[config.mk]
export PLATFORM = asap7
export DESIGN_NAME = sram_result_drain
export DESIGN_NICKNAME = d
export VERILOG_FILES = /design/src/rtl/sram_result_drain.sv
export SDC_FILE = /design/constraint.sdc
export NUM_CORES = 1
export LEC_CHECK = 0
export BUFFER_PORTS_ARGS = -buffer_cell BUFx2_ASAP7_75t_R
export CORE_MARGIN = 2.5
export CORE_UTILIZATION = 50
export CORNER = BC
export CTS_CLUSTER_DIAMETER = 10
export DETAILED_ROUTE_END_ITERATION = 10
export GPL_TIMING_DRIVEN = 0
export PLACE_DENSITY = 0.74
export RECOVER_POWER = 50
export SLEW_MARGIN = 5
export SYNTH_ARGS = -nofsm -noshare
export SYNTH_HDL_FRONTEND = slang
export SYNTH_SLANG_ARGS = --single-unit
[constraint.sdc]
# times in ps, capacitances in fF
create_clock -name clk -period 290 [get_ports clk]
set_input_delay 43.5 -clock clk [delete_from_list [all_inputs] [get_ports clk]]
set_output_delay 43.5 -clock clk [all_outputs]
set_load 5 [all_outputs]
[src/rtl/sram_result_drain.sv]
`default_nettype none
// ============================================================================
// Module      : sram_result_drain
// Description : Credit-based result SRAM reader feeding a valid/ready stream.
// Revision    : 1.0 - initial release
// ============================================================================
module sram_result_drain #(
    parameter int ADDR_WIDTH = 16,
    parameter int DATA_WIDTH = 32,
    parameter int FIFO_DEPTH = 4
) (
    input  logic                  clk,
    input  logic                  reset_n,
    input  logic                  start_valid,
    output logic                  start_ready,
    input  logic [ADDR_WIDTH-1:0] start_base_addr,
    input  logic [15:0]           start_count,
    output logic [ADDR_WIDTH-1:0] dut__tb__sram_result_read_address,
    input  logic [DATA_WIDTH-1:0] tb__dut__sram_result_read_data,
    output logic                  out_valid,
    input  logic                  out_ready,
    output logic [DATA_WIDTH-1:0] out_data,
    output logic                  out_last,
    output logic                  done
);

    localparam int PW = $clog2(FIFO_DEPTH);
    localparam int CW = PW + 1;

    typedef enum logic [1:0] {
        S_IDLE  = 2'd0,
        S_READ  = 2'd1,
        S_DRAIN = 2'd2
    } state_t;

    state_t                r_state;
    state_t                w_state_next;
    logic [ADDR_WIDTH-1:0] r_addr;
    logic [15:0]           r_remaining;
    logic                  r_pend_a;
    logic                  r_last_a;
    logic                  r_pend_d;
    logic                  r_last_d;
    logic                  r_done;
    logic [DATA_WIDTH-1:0] r_mem_data [FIFO_DEPTH];
    logic                  r_mem_last [FIFO_DEPTH];
    logic [PW-1:0]         r_wr_ptr;
    logic [PW-1:0]         r_rd_ptr;
    logic [CW-1:0]         r_entries;

    logic                  w_handshake;
    logic [1:0]            w_outstanding;
    logic [CW:0]           w_used;
    logic                  w_credit;
    logic                  w_issue;
    logic                  w_issue_first;
    logic                  w_issue_last;
    logic                  w_done_next;
    logic                  w_push;
    logic                  w_pop;
    logic                  w_head_last;

    // A read is in flight for two cycles: address stage, then data stage.
    assign w_handshake   = start_valid && (r_state == S_IDLE);
    assign w_outstanding = {1'b0, r_pend_a} + {1'b0, r_pend_d};
    assign w_used        = (CW+1)'(r_entries) + (CW+1)'(w_outstanding);
    assign w_credit      = w_used < (CW+1)'(FIFO_DEPTH);
    assign w_push        = r_pend_d;
    assign w_pop         = out_valid && out_ready;
    assign w_head_last   = r_mem_last[r_rd_ptr];

    always_comb begin
        w_state_next  = r_state;
        w_issue       = 1'b0;
        w_issue_first = 1'b0;
        w_issue_last  = 1'b0;
        w_done_next   = 1'b0;
        case (r_state)
            S_IDLE: begin
                if (w_handshake) begin
                    if (start_count == 16'd0) begin
                        w_done_next = 1'b1;
                    end else begin
                        w_issue       = 1'b1;
                        w_issue_first = 1'b1;
                        w_issue_last  = (start_count == 16'd1);
                        w_state_next  = w_issue_last ? S_DRAIN : S_READ;
                    end
                end
            end
            S_READ: begin
                if (w_credit && (r_remaining != 16'd0)) begin
                    w_issue      = 1'b1;
                    w_issue_last = (r_remaining == 16'd1);
                    if (w_issue_last) begin
                        w_state_next = S_DRAIN;
                    end
                end
            end
            S_DRAIN: begin
                if (w_pop && w_head_last) begin
                    w_state_next = S_IDLE;
                    w_done_next  = 1'b1;
                end
            end
            default: w_state_next = S_IDLE;
        endcase
    end

    always_ff @(posedge clk or negedge reset_n) begin
        if (!reset_n) begin
            r_state     <= S_IDLE;
            r_addr      <= '0;
            r_remaining <= '0;
            r_pend_a    <= 1'b0;
            r_last_a    <= 1'b0;
            r_pend_d    <= 1'b0;
            r_last_d    <= 1'b0;
            r_done      <= 1'b0;
        end else begin
            r_state  <= w_state_next;
            r_done   <= w_done_next;
            r_pend_a <= w_issue;
            r_last_a <= w_issue_last;
            r_pend_d <= r_pend_a;
            r_last_d <= r_last_a;
            if (w_issue) begin
                r_addr <= w_issue_first ? start_base_addr : r_addr + ADDR_WIDTH'(1);
            end
            if (w_issue_first) begin
                r_remaining <= start_count - 16'd1;
            end else if (w_issue) begin
                r_remaining <= r_remaining - 16'd1;
            end
        end
    end

    // Output FIFO; the head entry drives the stream directly (no bypass).
    always_ff @(posedge clk or negedge reset_n) begin
        if (!reset_n) begin
            for (int i = 0; i < FIFO_DEPTH; i++) begin
                r_mem_data[i] <= '0;
                r_mem_last[i] <= 1'b0;
            end
            r_wr_ptr  <= '0;
            r_rd_ptr  <= '0;
            r_entries <= '0;
        end else begin
            if (w_push) begin
                r_mem_data[r_wr_ptr] <= tb__dut__sram_result_read_data;
                r_mem_last[r_wr_ptr] <= r_last_d;
                r_wr_ptr             <= r_wr_ptr + PW'(1);
            end
            if (w_pop) begin
                r_rd_ptr <= r_rd_ptr + PW'(1);
            end
            case ({w_push, w_pop})
                2'b10:   r_entries <= r_entries + CW'(1);
                2'b01:   r_entries <= r_entries - CW'(1);
                default: r_entries <= r_entries;
            endcase
        end
    end

    assign start_ready                       = (r_state == S_IDLE);
    assign dut__tb__sram_result_read_address = r_addr;
    assign out_valid                         = (r_entries != '0);
    assign out_data                          = r_mem_data[r_rd_ptr];
    assign out_last                          = out_valid && w_head_last;
    assign done                              = r_done;

endmodule
`default_nettype wire

Word-level counts from Yosys, hierarchy flattened. Index checks and enable logic that the tools add are counted. W data, S select, Z words.

Register bits: 178. Input bits: 68. Output and inout port bits: 52.

Add/subtract/negate cells: 9. Magnitude comparators: 4. Eq/ne operators: 11. Mux-type cells: 36. Bitwise operators: 2. Reductions and logical operators: 13.

Operators by type and width (count): $bwmux W128 (1); $mux W32 (3); $bmux W32 S2 (1); $demux W32 S2 (1); $mux W16 (3); $eq A16 B1 Y1 const B (2); $sub A16 B1 Y16 const B (2); $add A16 B1 Y16 const B (1); $logic_not A16 Y1 (1); $reduce_bool A16 Y1 (1); $mux W1 (13); $mux W2 (6); $ne A2 B2 Y1 const B (4); $ge A3 B3 Y1 const B (2); $logic_and A1 B1 Y1 (6); $not A2 Y3 (2); $pmux W1 S2 (3); $pmux W2 S3 (1); $pmux W3 S2 (1); $reduce_and A5 Y1 (1); $add A2 B1 Y2 const B (2); $add A3 B2 Y4 (1); $bwmux W4 (1); $eq A2 B1 Y1 const B (2); other kinds (12) (14).

Longest topological paths before layout.
Depth after elaboration: 8. Depth in mapped cells: 7. Mapped depth without buffers: 5.

Worst setup path before layout. OpenSTA, ideal clock, no wires.

Path kind: register to register. Start point: register r_entries[0]. End point: register r_remaining[12]. Library setup time: 14.8 ps. Data arrival time: 207.7 ps. Data required time: 275.2 ps. Setup slack: 67.6 ps. Cell stages (with the launch flop): 8. Buffers on the path: 2. Cell sequence: DFFASRHQNx1 BUFx6f AOI211x1 OR5x2 BUFx6f OR4x1 XOR2x2 AO21x1.

Word-level cells in the longest chain between the ends: 6.

Ends and longest elaborated chain: start, declared (line 49) `logic [CW-1:0] r_entries;`; start signal, assigned (line 158) `2'b10: r_entries <= r_entries + CW'(1);`; start signal, assigned (line 159) `2'b01: r_entries <= r_entries - CW'(1);`; start signal, assigned (line 160) `default: r_entries <= r_entries;`; $add A3 B2 Y4 (line 66) `assign w_used = (CW+1)'(r_entries) + (CW+1)'(w_outstanding);`; $lt A4 B3 Y1 (line 67) `assign w_credit = w_used < (CW+1)'(FIFO_DEPTH);`; $logic_and A1 B1 Y1 (line 92) `if (w_credit && (r_remaining != 16'd0)) begin`; $mux W1 (line 92); $pmux W1 S2 (line 78) `case (r_state)`; $reduce_bool A2 Y1 (no line); end signal, assigned (line 131) `r_remaining <= start_count - 16'd1;`; end signal, assigned (line 133) `r_remaining <= r_remaining - 16'd1;`; end, declared (line 39) `logic [15:0] r_remaining;`.

Every way passes these cells. A chain may end at the register's enable or synchronous reset.

Worst setup path in the final report.
Start point: register r_rd_ptr[0]. End point: output port out_data[23].

Word-level cells in the longest chain between the ends: 4.

Ends and longest elaborated chain: start, declared (line 48) `logic [PW-1:0] r_rd_ptr;`; start signal, assigned (line 155) `r_rd_ptr <= r_rd_ptr + PW'(1);`; $not A2 Y3 (implied by the code) (line 168) `assign out_data = r_mem_data[r_rd_ptr];`; $bmux W32 S2 (line 168); $mux W32 (implied by the code) (2 in a row) (line 168); end, declared (line 22) `output logic [DATA_WIDTH-1:0] out_data,`.

Every way passes these cells. The select of a mux whose other input is x is not followed.

==> impl_metrics.csv <==
group,metric,value,unit
timing,fin_ws,10.6,ps
power_and_ir_drop,p_per_area,35700,nW/um^2
grt,grt_pass1_wl,5230,um
timing,slew_viol_final,0,
routing,route.m3.wl,1670,um
placed_design,pre_cts_ws,44.1,ps
placed_design,gp_congestion,0.552,
finish,syn_to_final_growth,21.3,%
finish,finish.instance_area,172,um^2
grt,grt-ovfl-total,0,
yosys,synthesis.area,142,um^2
placed_design,place_hpwl,2450,um
die,std_cell_rows,61,
routing,route.detailed.drc,0,
power_and_ir_drop,leakage,81.8,nW
worst_setup_path,crit_slowest_cell,"DFFASRHQNx1",
clock_network,cts_tree,"done",
routing,routed_wl,3440,um
die,dieArea,477,um^2
die,die_x,21.8,um
timing,min_period,279,ps
timing,hold_violations,0,
routing,dr_wl_m4,424,um
finish,nets,1446,
routing,first_pass_iters,4,
routing,viasPerCell,7.12,
timing,fin_skew,6.16,ps
die,die_h,21.8,um
clock_network,cts.path.max_buffers,2,
job,cap_viol_max_count,0,
run_status,status,"completed",
finish,antenna_cells,0,
worst_setup_path,r2r_start,"r_remaining[8]",
finish,post_route_cells_drive_above_1_share,28.5,%
worst_setup_path,cp_max_fo,10,
yosys,synth_top_area_share,47.5,%
die,ioPinCount,120,
yosys,ys_ff_latch,178,
grt,grt_usage,8.54,%
placed_design,portBuffers,119,
die,start_util,51.3,%
routing,m2_length,1220,um
routing,vias,10772,
worst_setup_path,cpPeakStageDelay,40,ps
worst_setup_path,end_kind,"primary output",
timing,fmax,3.58,GHz
clock_network,cts_sinks,178,
clock_network,cts_inserted_buffers,17,
clock_network,clk_pin_slew_worst_paths,14,ps
routing,wl_per_cell,2.28,um
timing,worst_pin_slew,255,ps
yosys,yosysSeqAreaShare,47.5,%
yosys,netlist_instances,1017,
min_path,holdCritPathClass,"input port to flop",
worst_setup_path,cp.arrival,236,ps
grt,grt_pass1_vias,9696,
routing,ant_nets,0,
timing,final.hold.worst_slack,3.99,ps
clock_network,root_buffer,"BUFx4",
finish,postLayoutCoreUtil,62.3,%
worst_setup_path,start_kind,"flop",
yosys,synth.avg_cell_area,0.140,um^2
worst_setup_path,worstPathRequired,247,ps
power_and_ir_drop,ir_drop,10400,uV
clock_network,htree_levels,4,
worst_setup_path,crit_path_cell_trace,"BUFx3, BUFx2, NAND2x1, OA211x2, AO21x1, BUFx2",
routing,drt_iter0_markers,238,
yosys,synthTopCellsByArea,"DFFASRHQNx1 48%, AO21x1 13%, NOR2x1 8.6%",
timing,slew_headroom,20.3,%
worst_setup_path,r2r_cells,7,
yosys,yosysTopAreaCell,"DFFASRHQNx1",
worst_setup_path,cp-endpoint,"out_data[23]",
worst_setup_path,crit_start,"r_rd_ptr[0]",
worst_setup_path,path_class,"flop to primary output",
yosys,ys.warnings.count,1,
grt,grt_max_degree,67,
yosys,synth.distinct_cells,36,
timing,rsz0062_at_grt,"false",
worst_setup_path,cp_common_cell,"BUFx2",
die,core_area,277,um^2
worst_setup_path,r2r_setup_slack,33,ps
placed_design,place_area,163,um^2
timing,setup-violations-final,0,
worst_setup_path,reg2reg_to,"r_remaining[14]",
clock_network,insertion_delay,65,ps
timing,fin_crit_sh,96.4,%
## layer usage
layer / vias to the layer above / track usage [%] / part of all wire [%]
M1: 3958 / - / -
M2: 5977 / 19.3 / 36
M3: 732 / 16.9 / 48
M4: 103 / 2.85 / 12
M5: 2 / 2.68 / 3.7
M6: 0 / 0 / 0
M7: - / 0 / 0
## placed cells by master (no fill, tap or decap), types with 24 or more instances in the layout
cell,count
AO21x1,214
BUFx2,213
DFFASRHQNx1,178
TIEHIx1,178
NOR2x1,139
INVx1,113
NAND2x1,49
AND2x2,42
OA211x2,37
OR3x1,24
## cells by family (layout without fill, tap and decap cells)
family                 count (synthesis)  count (layout)  share of synthesized area, %
AO/OA/AOI/OAI                        322             322                          22.5
AND/OR/NAND/NOR                      315             315                          20.4
buffers and inverters                181             378                          7.22
flip-flops                           178             178                          47.5
XOR/XNOR                              20              20                          2.27
other                                  1             178                        0.0308
## flip-flops by register name, summed over array words and instances (netlist names)
| register | cells |
|---|---|
| r_state | 2 |
| r_mem_data | 128 |
| r_mem_last | 4 |
| r_last_a | 1 |
| r_rd_ptr | 2 |
| r_last_d | 1 |
| r_pend_a | 1 |
| dut__tb__sram_result_read_address | 16 |
| r_entries | 3 |
| r_wr_ptr | 2 |
| r_pend_d | 1 |
| done | 1 |
| r_remaining | 16 |
## Yosys cell counts
cell type / number
BUFx3: 9
AOI211x1: 3
NOR2x2: 1
AND5x1: 2
XNOR2x2: 12
OAI21x1: 16
OA21x2: 16
AND4x1: 10
TIEHIx1: 1
AO21x1: 214
OA211x2: 37
AO221x1: 5
AO32x1: 14
NAND3x1: 4
OR4x1: 9
AO211x2: 1
AO22x1: 2
XNOR2x1: 1
BUFx2: 56
AOI21x1: 6
NOR3x1: 7
XOR2x2: 7
OR2x2: 8
OR5x2: 1
DFFASRHQNx1: 178
AND3x1: 13
NAND2x1: 49
OA222x2: 1
OAI22x1: 2
OR3x1: 24
AND2x2: 42
OR5x1: 6
INVx1: 113
AO222x2: 5
NOR2x1: 139
BUFx6f: 3
## report_power, final
group | leakage (nW) | switching [W] | total, W | internal (W)
Clock | 4.54 | 0.000414 | 0.000784 | 0.000370
Sequential | 20.2 | 0.000337 | 0.00186 | 0.00152
Combinational | 57.1 | 0.00187 | 0.00350 | 0.00163
## cell type report
type                    count  area, um^2
plain buffers              68        5.57
clock buffers              17        3.37
clock inverters            15        3.28
fillers                  1466         104
inverters                 113        4.94
multi-input cells         657        64.2
flip-flops and latches    178        67.5
well taps                 122        3.56
tie cells                 178        7.79
repair buffers            165        12.1
## worst min path at each step
| stage | end | slack [ps] | depth (start not counted) | start |
|---|---|---|---|---|
| after floorplan | done | 27 | 0 | reset_n |
| after global placement | r_last_d | 32 | 1 | r_last_a |
| after detailed placement | r_last_d | 31 | 1 | r_last_a |
| after CTS | dut__tb__sram_result_read_address[3] | 0.5 | 3 | start_base_addr[3] |
| after global routing | dut__tb__sram_result_read_address[1] | 0.2 | 3 | start_base_addr[1] |
| final | dut__tb__sram_result_read_address[14] | 4 | 3 | start_base_addr[14] |
## repair_timing
item,in CTS,in global routing
endpoints found under the hold margin,161,6
resized for setup,9,7
setup buffers,1,0
hold buffers,37,6
endpoints found under the setup margin,32,31
## through the flow
step / total power (W) / cells / setup TNS [ps]
5_1_grt: 0.00635 / 1513 / 0
4_1_cts: 0.00615 / 1507 / -2.00
3_5_place_dp: 0.00533 / 1437 / 0
3_3_place_gp: 0.00531 / 1435 / 0
6_report: 0.00614 / 1513 / 0
2_1_floorplan: 0.00469 / 1194 / 0
## worst max-delay path, delay by kind of cell, from the launching register on
| kind | cells | cell delay, ps |
|---|---|---|
| buf+inv | 3 | 74 |
| compound gates | 2 | 45 |
| flops | 1 | 40 |
| simple gates | 1 | 8 |
No activity file was read; power rests on OpenSTA's default activity.
